### src/rtl/sevenseg_scan_driver_if.sv
// Bus between the datapath and the seven-segment scan driver.
// The master supplies digit data and controls; the slave returns the pin-level drive.
interface sevenseg_scan_driver_if #(
  parameter int DIGITS = 4
);
  logic [4*DIGITS-1:0] value;
  logic [DIGITS-1:0]   dp;
  logic                load;
  logic                lz_blank;
  logic [7:0]          seg;
  logic [DIGITS-1:0]   an;
  logic                frame_done;

  modport master (
    output value, dp, load, lz_blank,
    input  seg, an, frame_done
  );

  modport slave (
    input  value, dp, load, lz_blank,
    output seg, an, frame_done
  );
endinterface

### src/rtl/sevenseg_scan_driver.sv
// Time-multiplexed common-anode seven-segment driver with a blanking gap between
// digits, frame-aligned double buffering and optional leading-zero suppression.
module sevenseg_scan_driver #(
  parameter int DIGITS    = 4,
  parameter int SCAN_DIV  = 50000,
  parameter int BLANK_CYC = 16
) (
  input  logic                   clk,
  input  logic                   reset_n,
  sevenseg_scan_driver_if.slave  bus
);

  localparam int MAXC = (SCAN_DIV > BLANK_CYC) ? SCAN_DIV : BLANK_CYC;
  localparam int CW   = $clog2(MAXC + 1);
  localparam int IW   = (DIGITS > 1) ? $clog2(DIGITS) : 1;
  localparam logic [CW-1:0] SCAN_LAST  = CW'(SCAN_DIV - 1);
  localparam logic [CW-1:0] BLANK_LAST = CW'((BLANK_CYC > 0) ? BLANK_CYC - 1 : 0);
  localparam logic [CW-1:0] CNT_ONE    = CW'(1);
  localparam logic [IW-1:0] IDX_LAST   = IW'(DIGITS - 1);
  localparam logic [IW-1:0] IDX_ONE    = IW'(1);

  typedef enum logic [0:0] {
    ST_BLANK = 1'b0,
    ST_SCAN  = 1'b1
  } state_t;

  // With no blanking gap the driver lives permanently in SCAN.
  localparam state_t ST_START = (BLANK_CYC == 0) ? ST_SCAN : ST_BLANK;

  function automatic logic [6:0] hex_to_seg(input logic [3:0] nib);
    logic [6:0] s;
    case (nib)
      4'h0:    s = 7'h40;
      4'h1:    s = 7'h79;
      4'h2:    s = 7'h24;
      4'h3:    s = 7'h30;
      4'h4:    s = 7'h19;
      4'h5:    s = 7'h12;
      4'h6:    s = 7'h02;
      4'h7:    s = 7'h78;
      4'h8:    s = 7'h00;
      4'h9:    s = 7'h10;
      4'hA:    s = 7'h08;
      4'hB:    s = 7'h03;
      4'hC:    s = 7'h46;
      4'hD:    s = 7'h21;
      4'hE:    s = 7'h06;
      4'hF:    s = 7'h0E;
      default: s = 7'h7F;
    endcase
    return s;
  endfunction

  state_t              state_q, state_d;
  logic [CW-1:0]       cnt_q, cnt_d;
  logic [IW-1:0]       idx_q, idx_d;
  logic [4*DIGITS-1:0] shadow_val_q, shadow_val_d;
  logic [DIGITS-1:0]   shadow_dp_q, shadow_dp_d;
  logic [4*DIGITS-1:0] active_val_q, active_val_d;
  logic [DIGITS-1:0]   active_dp_q, active_dp_d;
  logic [7:0]          seg_q, seg_d;
  logic [DIGITS-1:0]   an_q, an_d;
  logic                fd_q, fd_d;

  logic [3:0]          nib_s;
  logic                dp_s;
  logic                upper_zero_s;

  // Next-state, buffering and output decode; outputs are computed from next state
  // so the pins move on the same edge as the state and index.
  always_comb begin
    state_d      = state_q;
    cnt_d        = cnt_q + CNT_ONE;
    idx_d        = idx_q;
    fd_d         = 1'b0;
    shadow_val_d = shadow_val_q;
    shadow_dp_d  = shadow_dp_q;
    active_val_d = active_val_q;
    active_dp_d  = active_dp_q;
    nib_s        = 4'h0;
    dp_s         = 1'b0;
    upper_zero_s = 1'b1;
    seg_d        = 8'hFF;
    an_d         = '1;

    case (state_q)
      ST_BLANK: begin
        if (cnt_q == BLANK_LAST) begin
          state_d = ST_SCAN;
          cnt_d   = '0;
        end else begin
          state_d = ST_BLANK;
        end
      end
      ST_SCAN: begin
        if (cnt_q == SCAN_LAST) begin
          state_d = ST_START;
          cnt_d   = '0;
          if (idx_q == IDX_LAST) begin
            idx_d = '0;
            fd_d  = 1'b1;
          end else begin
            idx_d = idx_q + IDX_ONE;
          end
        end else begin
          state_d = ST_SCAN;
        end
      end
      default: begin
        state_d = ST_START;
        cnt_d   = '0;
        idx_d   = '0;
      end
    endcase

    if (bus.load) begin
      shadow_val_d = bus.value;
      shadow_dp_d  = bus.dp;
    end else begin
      shadow_val_d = shadow_val_q;
      shadow_dp_d  = shadow_dp_q;
    end

    // Taking the already-updated shadow gives the boundary-load bypass for free.
    if (fd_d) begin
      active_val_d = shadow_val_d;
      active_dp_d  = shadow_dp_d;
    end else begin
      active_val_d = active_val_q;
      active_dp_d  = active_dp_q;
    end

    for (int j = 0; j < DIGITS; j++) begin
      if (IW'(j) == idx_d) begin
        nib_s = active_val_d[4*j +: 4];
        dp_s  = active_dp_d[j];
      end else begin
        nib_s = nib_s;
        dp_s  = dp_s;
      end
      if ((IW'(j) >= idx_d) && (active_val_d[4*j +: 4] != 4'h0)) begin
        upper_zero_s = 1'b0;
      end else begin
        upper_zero_s = upper_zero_s;
      end
      an_d[j] = ~((state_d == ST_SCAN) && (IW'(j) == idx_d));
    end

    if (state_d == ST_SCAN) begin
      if (bus.lz_blank && upper_zero_s && (idx_d != '0)) begin
        seg_d = {~dp_s, 7'h7F};
      end else begin
        seg_d = {~dp_s, hex_to_seg(nib_s)};
      end
    end else begin
      seg_d = 8'hFF;
    end
  end

  // State, buffers and registered pin drive.
  always_ff @(posedge clk) begin
    if (!reset_n) begin
      state_q      <= ST_START;
      cnt_q        <= '0;
      idx_q        <= '0;
      shadow_val_q <= '0;
      shadow_dp_q  <= '0;
      active_val_q <= '0;
      active_dp_q  <= '0;
      seg_q        <= 8'hFF;
      an_q         <= '1;
      fd_q         <= 1'b0;
    end else begin
      state_q      <= state_d;
      cnt_q        <= cnt_d;
      idx_q        <= idx_d;
      shadow_val_q <= shadow_val_d;
      shadow_dp_q  <= shadow_dp_d;
      active_val_q <= active_val_d;
      active_dp_q  <= active_dp_d;
      seg_q        <= seg_d;
      an_q         <= an_d;
      fd_q         <= fd_d;
    end
  end

  assign bus.seg        = seg_q;
  assign bus.an         = an_q;
  assign bus.frame_done = fd_q;

endmodule

### src/flat_wrapper.sv
// flat-port wrapper written by rule: the top's interface ports become plain ports
module sevenseg_scan_driver_flat 
#(
  parameter int DIGITS    = 4,
  parameter int SCAN_DIV  = 50000,
  parameter int BLANK_CYC = 16
)
  (clk, reset_n, bus_value, bus_dp, bus_load, bus_lz_blank, bus_seg, bus_an, bus_frame_done);
  sevenseg_scan_driver_if #(.DIGITS(DIGITS)) bus_i ();
  input  logic clk;
  input  logic reset_n;
  input wire logic [$bits(bus_i.value)-1:0] bus_value;
  input wire logic [$bits(bus_i.dp)-1:0] bus_dp;
  input wire logic [$bits(bus_i.load)-1:0] bus_load;
  input wire logic [$bits(bus_i.lz_blank)-1:0] bus_lz_blank;
  output wire logic [$bits(bus_i.seg)-1:0] bus_seg;
  output wire logic [$bits(bus_i.an)-1:0] bus_an;
  output wire logic [$bits(bus_i.frame_done)-1:0] bus_frame_done;
  assign bus_i.value = bus_value;
  assign bus_i.dp = bus_dp;
  assign bus_i.load = bus_load;
  assign bus_i.lz_blank = bus_lz_blank;
  assign bus_seg = bus_i.seg;
  assign bus_an = bus_i.an;
  assign bus_frame_done = bus_i.frame_done;
  sevenseg_scan_driver #(.DIGITS(DIGITS), .SCAN_DIV(SCAN_DIV), .BLANK_CYC(BLANK_CYC)) u_core (.clk(clk), .reset_n(reset_n), .bus(bus_i));
endmodule
### config.mk
export PLATFORM = ihp-sg13g2
export DESIGN_NAME = sevenseg_scan_driver_flat
export DESIGN_NICKNAME = d
export VERILOG_FILES = /design/src/rtl/sevenseg_scan_driver_if.sv /design/src/rtl/sevenseg_scan_driver.sv /design/src/flat_wrapper.sv
export SDC_FILE = /design/constraint.sdc
export NUM_CORES = 1
export LEC_CHECK = 0
export BUFFER_PORTS_ARGS = -buffer_cell sg13g2_buf_2
export CORE_UTILIZATION = 53
export DETAILED_ROUTE_END_ITERATION = 8
export GPL_TIMING_DRIVEN = 1
export PLACE_DENSITY = 0.82
export SETUP_SLACK_MARGIN = 0.02
export SLEW_MARGIN = 40
export SYNTH_ARGS = -nofsm -noshare
export SYNTH_HDL_FRONTEND = slang
export SYNTH_SLANG_ARGS = --single-unit
### constraint.sdc
create_clock -name clk -period 1.9 [get_ports clk]
set_input_delay 0.095 -clock clk [delete_from_list [all_inputs] [get_ports clk]]
set_output_delay 0.095 -clock clk [all_outputs]
set_load 0.01 [all_outputs]
==> results of run 1 <==
-- flip-flops by register name, summed over array words and instances (netlist names) --
name                   flops
u_core.idx_q               2
u_core.bus.seg             8
u_core.cnt_q              16
u_core.shadow_dp_q         4
u_core.bus.an              4
u_core.active_dp_q         4
u_core.shadow_val_q       16
u_core.bus.frame_done      1
u_core.active_val_q       16
u_core.state_q             1
-- power breakdown --
| part | switching, µW | internal (µW) |
|---|---|---|
| Sequential | 7.06 | 2050 |
| Clock | 402 | 647 |
| Combinational | 61.6 | 50.3 |
-- layer usage --
layer   GRT usage, %  vias to the layer above  wire length, µm
Metal4         0.345                        0              496
Metal5             0                        -                0
Metal2          18.4                     1263             5730
Metal3          11.0                       90             4540
Metal1             -                     1566                -
-- cells by family (layout without fill, tap and decap cells) --
logic type / count (synthesis) / in the layout / synth area share [%]
AND/OR/NAND/NOR: 177 / 177 / 23.5
XOR/XNOR: 17 / 17 / 3.76
other: 1 / 72 / 0.111
multiplexers: 30 / 30 / 9.21
flip-flops: 72 / 72 / 53.8
buffers and inverters: 23 / 115 / 2.68
AO/OA/AOI/OAI: 49 / 49 / 6.89
-- critical path, stage by stage (launching register included) --
cell	delay, ns
dfrbpq_1	0.22
and2_2	0.14
nand4_1	0.20
nor2_2	0.17
buf_8	0.12
mux2_1	0.16
mux4_1	0.23
buf_1	0.11
and3_1	0.11
o21ai_1	0.10
nand3_1	0.09
-- path summary, 6_finish.rpt --
path                                         to  slack [ns]
max                u_core.bus.seg[6]$_SDFF_PP1_        0.11
min          u_core.shadow_val_q[14]$_SDFF_PN0_       0.005
max reg2reg        u_core.bus.seg[6]$_SDFF_PP1_        0.11
min reg2reg          u_core.cnt_q[0]$_SDFF_PN0_        0.29
-- cells in the mapped netlist, types with 2 or more instances --
cell type	n	area, µm²
nor4_1	4	43.5
inv_1	6	32.7
nand2_1	23	167
and3_2	3	38.1
dfrbpq_1	72	3530
nor2_1	58	421
mux4_1	3	114
nand3_1	19	172
or2_1	3	27.2
nand2b_1	11	99.8
a21o_1	2	25.4
xor2_1	7	102
nor2b_1	16	145
nor3_1	6	54.4
nand3b_1	4	50.8
xnor2_1	10	145
buf_1	14	102
mux2_1	27	490
a21oi_1	36	327
o21ai_1	11	99.8
nand4_1	8	87.1
and2_1	15	136
buf_2	2	18.1
-- what timing repair did --
item | CTS | global route
setup endpoints to repair | 0 | 8
setup buffers | 0 | 9
resized for setup | 0 | 10
hold buffers | 9 | 0
endpoints found under the hold margin | 10 | 0
-- cell type report --
class	count	area, µm²
clock buffers	17	392
flip-flops and latches	72	3530
clock inverters	8	43.5
inverters	6	32.7
multi-input cells	273	2850
tie cells	72	523
repair buffers	84	813
fillers	571	3970
-- metrics by stage --
stage               util, %  cells  area [µm²]
finish                 67.4    532        8190
floorplan                 -    440        7070
detailed placement     61.5    489        7480
global placement       61.5    489        7480
CTS                    66.3    523        8060
global route           67.4    532        8190
==> impl_metrics.json, run 1 <==
{
  "outcome": "finished with violations",
  "violations": "max-fanout violations",
  "layout_setup_ws_ns": 0.111,
  "ys.flop_type": "dfrbpq_1",
  "ys_seq_area_share_pct": 53.8,
  "r2r_cells": 10,
  "grt_pass1_wl_mm": 17.6,
  "start_kind": "register",
  "irDropWorstVdd_v": 0.00323,
  "start_util_pct": 53.9,
  "nNetsFinal": 550,
  "numCtsBuffers": 17,
  "first_iter_violations": 250,
  "cts_buffer_depth": 2,
  "routed_wl_mm": 10.8,
  "dr.pass1.iters": 4,
  "crit_fanout": 8,
  "relSlewSlack_pct": 88.3,
  "mostFrequentLayoutCells": "tiehi (72), dfrbpq_1 (70), nor2_1 (57), buf_2 (37), a21oi_1 (36)",
  "rsz0062_at_grt": "no",
  "tritoncts": "done",
  "hold_start": "bus_value[14]",
  "p_leak_uw": 0.296,
  "fmax_mhz": 559,
  "ant_nets": 0,
  "ys_types": 32,
  "required_ns": 2.10,
  "grt_pass1_vias": 2925,
  "antenna_cells": 0,
  "grt-ovfl-total": 0,
  "pre_cts_slack_ns": 0.0639,
  "r2r_start": "u_core.cnt_q[9]$_SDFF_PN0_",
  "power.total_uw": 3210,
  "synth_area_mm2": 0.00656,
  "final_common_cell": "tiehi",
  "finClkSkew_ns": 0.00565,
  "fin_crit_sh_pct": 94.2,
  "vias": 2919,
  "setup_violations": 0,
  "ys_ff_latch": 72,
  "worst_slew_pin_slew_ns": 0.294,
  "grtUsageTotal_pct": 7.19,
  "clock-sinks": 72,
  "die_h_um": 146,
  "wl_per_cell_um": 20.2,
  "tapCellCount": 0,
  "io_pins": 37,
  "cap_violations": 0,
  "numPortBuffers": 36,
  "via_per_inst": 5.49,
  "cts-htree-levels": 4,
  "dieArea_mm2": 0.0214,
  "tns_ns": 0,
  "avgSynthCellArea_um2": 17.8,
  "slew_violations": 0,
  "clk_pin_slew_ns": 0.03,
  "place_congestion": 0.494,
  "clk_latency_ns": 0.33,
  "core_area_mm2": 0.0122,
  "critPathLaunch": "u_core.cnt_q[9]$_SDFF_PN0_",
  "fin_crit_ns": 1.79,
  "drive_gt1_share_pct": 13.3,
  "cp-end-kind": "register",
  "antenna_found_initial": 0,
  "syn_inst": 369,
  "arrival_ns": 1.99,
  "holdWs_ns": 0.00520,
  "hold_violations": 0,
  "cts_root_buf": "buf_4",
  "min_path_cells": 3,
  "hp-class": "in2reg",
  "p_per_area_mw_per_mm2": 392,
  "die_w_um": 146,
  "critPathKind": "reg2reg",
  "syn2layout_area_growth_pct": 24.9,
  "hpwl_mm": 8.17,
  "yosys_warnings": 1,
  "drv_fanout": 1,
  "grt_max_degree": 17,
  "rows": 29,
  "drc": 0
}
(Power assumes the default switching activity.)
==> inputs of run 2 (changes only) <==
REMOVE_ABC_BUFFERS = 1   (was not set)
==> impl_metrics.json, run 2 (synthesis gave the netlist of run 1 again) <==
{
  "seqPwrFrac_pct": 63.8,
  "hold_start": "bus_value[7]",
  "place_inst": 487,
  "arrival_ns": 1.99,
  "grt_pass1_vias": 2933,
  "first_iter_violations": 190,
  "layout_setup_ws_ns": 0.108,
  "antenna_cells": 0,
  "p_sw_share_pct": 14.7,
  "max_stage_delay_ns": 0.23,
  "grt_pass1_wl_mm": 18.0,
  "internal_power_uw": 2740,
  "rows": 29,
  "cts-htree-levels": 4,
  "rrSetupSlack_ns": 0.11,
  "drv_fanout": 1,
  "r2r_cells": 11,
  "cap_violations": 0,
  "core_area_mm2": 0.0122,
  "start_kind": "register",
  "relSlewSlack_pct": 86.4,
  "nNetsFinal": 548,
  "cp-end-kind": "register",
  "reg_top3": "u_core.active_val_q x16, u_core.cnt_q x16, u_core.shadow_val_q x16",
  "nFillCells": 596,
  "slew_violations": 0,
  "crit_fanout": 5,
  "grt-ovfl-total": 0,
  "mostFrequentLayoutCells": "dfrbpq_1 (72), tiehi (72), nor2_1 (58), buf_2 (40), a21oi_1 (36)",
  "wl_per_cell_um": 20.7,
  "metal3_length_mm": 4.41,
  "dr_wl_metal4_um": 406,
  "setup_violations": 0,
  "cts_root_buf": "buf_4",
  "comb_power_share_pct": 3.6,
  "critPathKind": "reg2reg",
  "rsz0062_at_grt": "yes",
  "antenna_found_initial": 0,
  "io_pins": 37,
  "hold_violations": 0,
  "path_cells": "and2_2 > nand4_1 > buf_2 > nor2_2 > buf_2 > mux2_1 > mux4_1 > buf_2 > and2_1 > nand2_1 > nand4_1",
  "fin_crit_ns": 1.79,
  "slowest_stage": "mux4_1",
  "r2r-end": "u_core.bus.seg[0]$_SDFF_PP1_",
  "p_leak_uw": 0.294,
  "vias": 2921,
  "violations": "max-fanout violations",
  "min_to": "u_core.shadow_val_q[7]$_SDFF_PN0_",
  "pre_cts_slack_ns": -0.0168,
  "tapCellCount": 0,
  "syn2layout_area_growth_pct": 24.4,
  "fmax_mhz": 558,
  "drc": 0,
  "cp_common_cell": "buf_2",
  "dr.pass1.iters": 4,
  "outcome": "finished with violations",
  "hp-class": "in2reg",
  "routedLengthmetal2_mm": 6.17,
  "worst_slew_pin_slew_ns": 0.340,
  "die_w_um": 146,
  "clk_pin_slew_ns": 0.03,
  "die_h_um": 146,
  "p_sw_uw": 473,
  "grtUsageTotal_pct": 7.47,
  "dieArea_mm2": 0.0214,
  "grt_max_degree": 17,
  "start_util_pct": 53.9,
  "cts_buffer_depth": 2,
  "via_per_inst": 5.51,
  "hpwl_mm": 8.22,
  "numCtsBuffers": 17,
  "finClkSkew_ns": 0.00879,
  "tns_ns": 0,
  "drive_gt1_share_pct": 12.6,
  "clock-sinks": 72,
  "routed_wl_mm": 11.0,
  "layout.cells.non_filler": 530,
  "r2r_start": "u_core.cnt_q[6]$_SDFF_PN0_",
  "place_congestion": 0.473,
  "clockPowerShare_pct": 32.6,
  "required_ns": 2.10,
  "tritoncts": "done",
  "ant_nets": 0,
  "fin_crit_sh_pct": 94.3,
  "irDropWorstVdd_v": 0.00474,
  "p_per_area_mw_per_mm2": 394,
  "clk_latency_ns": 0.34,
  "min_path_cells": 3,
  "numPortBuffers": 36
}
==> run 2: layout make-up <==
cell class / count / area [µm²] / share of cell area, %
flip-flops and latches: 72 / 3530 / 43.2
repair buffers: 82 / 791 / 9.70
inverters: 6 / 32.7 / 0.400
tie cells: 72 / 523 / 6.41
multi-input cells: 273 / 2850 / 34.9
clock buffers: 17 / 392 / 4.80
clock inverters: 8 / 43.5 / 0.534
==> run 2: metal layers <==
layer   GRT usage [%]  share of wire (%)  up-vias
Metal2           20.3                 56     1269
Metal5              0               0.12        -
Metal3           10.8                 40       79
Metal4              0                3.7        2
Metal1              -                  -     1571
==> run 2: repair_timing <==
item,CTS,global route
pin swaps,1,4
hold endpoints to repair,11,0
setup buffers,0,7
endpoints found under the setup margin,4,7
resized for setup,1,4
hold buffers,11,0
==> run 2: through the flow <==
| step | power (µW) | instance area [µm²] | hold WS [ns] | utilization [%] |
|---|---|---|---|---|
| detailed placement | 2170 | 7470 | 0.282 | 61.4 |
| floorplan | 2130 | 6930 | 0.182 | - |
| global placement | 2170 | 7470 | 0.281 | 61.4 |
| finish | 3220 | 8160 | 0.0225 | 67.1 |
| global route | 3330 | 8160 | 0.00550 | 67.1 |
| CTS | 3240 | 8080 | 0.0150 | 66.5 |
==> run 2: critical path, delay by kind of cell (launching register included) <==
family,cells,cell delay (ns)
flip-flops,1,0.22
buffers and inverters,3,0.38
multiplexers,2,0.41
AND/OR/NAND/NOR,6,0.64
==> run 2: how the worst max path moves through the flow <==
stage | from | end | depth (start not counted)
after floorplan | u_core.cnt_q[0]$_SDFF_PN0_ | u_core.bus.seg[0]$_SDFF_PP1_ | 8
after global placement | u_core.cnt_q[6]$_SDFF_PN0_ | u_core.bus.seg[1]$_SDFF_PP1_ | 10
after detailed placement | u_core.cnt_q[6]$_SDFF_PN0_ | u_core.bus.seg[2]$_SDFF_PP1_ | 10
after CTS | u_core.cnt_q[9]$_SDFF_PN0_ | u_core.bus.seg[0]$_SDFF_PP1_ | 10
after global routing | u_core.cnt_q[6]$_SDFF_PN0_ | u_core.bus.seg[0]$_SDFF_PP1_ | 11
final | u_core.cnt_q[6]$_SDFF_PN0_ | u_core.bus.seg[0]$_SDFF_PP1_ | 11
==> run 2: power groups by stage <==
stage          combinational (µW)  sequential [µW]  clock, µW
4_1_cts                       112             2050       1080
5_1_grt                       129             2050       1150
2_1_floorplan                56.0             2070          0
3_5_place_dp                 97.1             2070          0
3_3_place_gp                 96.4             2070          0
6_report                      115             2050       1050
==> inputs of run 3 (changes only) <==
BUFFER_PORTS_ARGS = -buffer_cell sg13g2_buf_4   (was -buffer_cell sg13g2_buf_2)
CTS_BUF_LIST = sg13g2_buf_4 sg13g2_buf_8 sg13g2_buf_16   (was not set)
==> impl_metrics.json, run 3 (synthesis gave the netlist of run 1 again) <==
{
  "relSlewSlack_pct": 86.9,
  "p_sw_share_pct": 14.7,
  "internal_power_uw": 3420,
  "fin_crit_sh_pct": 96.8,
  "via_per_inst": 5.58,
  "slew_violations": 0,
  "seq_area_mm2": 0.00355,
  "slowest_stage": "mux4_1",
  "nNetsFinal": 577,
  "layout.cells.non_filler": 559,
  "place_inst": 492,
  "die_w_um": 146,
  "drv_fanout": 1,
  "reg_top3": "u_core.active_val_q x16, u_core.cnt_q x16, u_core.shadow_val_q x16",
  "die_h_um": 146,
  "path_cells": "and4_2 > nand3_1 > nor2_2 > buf_2 > mux2_1 > mux4_1 > buf_1 > and2_1 > o21ai_1 > nand4_1",
  "crit_fanout": 7,
  "start_kind": "register",
  "violations": "max-fanout violations",
  "ant_nets": 0,
  "grt_pass1_wl_mm": 19.8,
  "finClkSkew_ns": 0.00969,
  "worst_slew_pin_slew_ns": 0.329,
  "dieArea_mm2": 0.0214,
  "cts-htree-levels": 4,
  "max_stage_delay_ns": 0.24,
  "grt-ovfl-total": 0,
  "p_sw_uw": 589,
  "outcome": "finished with violations",
  "critPathKind": "reg2reg",
  "grt_pass1_vias": 3145,
  "required_ns": 2.22,
  "comb_power_share_pct": 3.8,
  "clk_latency_ns": 0.46,
  "numCtsBuffers": 17,
  "place_congestion": 0.484,
  "antenna_cells": 0,
  "nFillCells": 482,
  "first_iter_violations": 267,
  "holdWs_ns": 0.0878,
  "cap_violations": 0,
  "dr.pass1.iters": 4,
  "vias": 3117,
  "irDropWorstVdd_v": 0.00511,
  "clk_pin_slew_ns": 0.03,
  "start_util_pct": 53.9,
  "hp-class": "in2reg",
  "antenna_found_initial": 0,
  "fin_util_pct": 74.6,
  "final_common_cell": "tiehi",
  "routed_wl_mm": 12.2,
  "clockPowerShare_pct": 45.1,
  "io_pins": 37,
  "fin_crit_ns": 1.84,
  "fmax_mhz": 544,
  "numPortBuffers": 36,
  "rows": 29,
  "clock-sinks": 72,
  "setup_violations": 0,
  "cts_buffer_depth": 2,
  "fin_area_mm2": 0.00907,
  "hold_violations": 0,
  "core_area_mm2": 0.0122,
  "place_area_mm2": 0.00769,
  "grtUsageTotal_pct": 8.18,
  "cts_root_buf": "buf_4",
  "seqPwrFrac_pct": 51.1,
  "drive_gt1_share_pct": 14.3,
  "tns_ns": 0,
  "drc": 0,
  "wl_per_cell_um": 21.9,
  "mostFrequentLayoutCells": "tiehi (72), dfrbpq_1 (62), nor2_1 (58), buf_1 (45), buf_4 (37)",
  "multiInputGateArea_mm2": 0.00286,
  "tritoncts": "done",
  "arrival_ns": 2.16,
  "tapCellCount": 0,
  "cp-end-kind": "register",
  "hpwl_mm": 8.83,
  "syn2layout_area_growth_pct": 38.3,
  "grt_max_degree": 17,
  "p_per_area_mw_per_mm2": 443,
  "p_leak_uw": 0.270
}
run 3: worst max-delay path: cells and delay by family, from the launching register on:
kind / cells / cell delay [ns]
and+or+nand+nor: 5 / 0.72
muxes: 2 / 0.41
buffers and inverters: 2 / 0.23
DFF: 1 / 0.19
AOI/OAI and AO/OA: 1 / 0.16
run 3: final timing paths:
| kind | startpoint | to | slack [ns] | cells after the start |
|---|---|---|---|---|
| setup / recovery | u_core.cnt_q[1]$_SDFF_PN0_ | u_core.bus.seg[1]$_SDFF_PP1_ | 0.06 | 10 |
| hold / removal | bus_lz_blank | u_core.bus.seg[2]$_SDFF_PP1_ | 0.09 | 5 |
| setup reg to reg | u_core.cnt_q[1]$_SDFF_PN0_ | u_core.bus.seg[1]$_SDFF_PP1_ | 0.06 | 10 |
| hold reg to reg | u_core.active_val_q[0]$_SDFF_PN0_ | u_core.active_val_q[0]$_SDFF_PN0_ | 0.30 | 2 |
run 3: power groups by stage:
stage	Sequential [µW]	Combinational, µW	Clock (µW)
floorplan	2070	56.0	0
global placement	2070	106	0
detailed placement	2070	107	0
CTS	2050	141	1840
global route	2050	167	1930
finish	2050	151	1810
run 3: stage by stage:
stage / worst slack, ns / total power [µW]
2_1_floorplan: -0.298 / 2130
6_report: 0.0604 / 4010
4_1_cts: 0.0228 / 4030
3_5_place_dp: 0.0193 / 2180
5_1_grt: -0.0750 / 4140
3_3_place_gp: 0.131 / 2180
run 3: layout make-up:
type                    instances  area share, %
clock buffers                  17           8.16
inverters                       6          0.360
multi-input cells             273           31.6
flip-flops and latches         72           39.1
tie cells                      72           5.76
repair buffers                111           14.5
clock inverters                 8          0.480
run 3: per-layer routing:
metal / up-vias / wire length, µm / global-route usage, %
Metal5: - / 25 / 0
Metal4: 5 / 802 / 0.238
Metal3: 136 / 4710 / 11.3
Metal2: 1352 / 6690 / 22.7
Metal1: 1624 / - / -
run 3: what timing repair did:
item,4_1_cts,5_1_grt
resized for setup,0,18
setup buffers,0,17
pin swaps,1,8
setup endpoints to repair,1,7
hold buffers,24,1
hold endpoints to repair,48,1
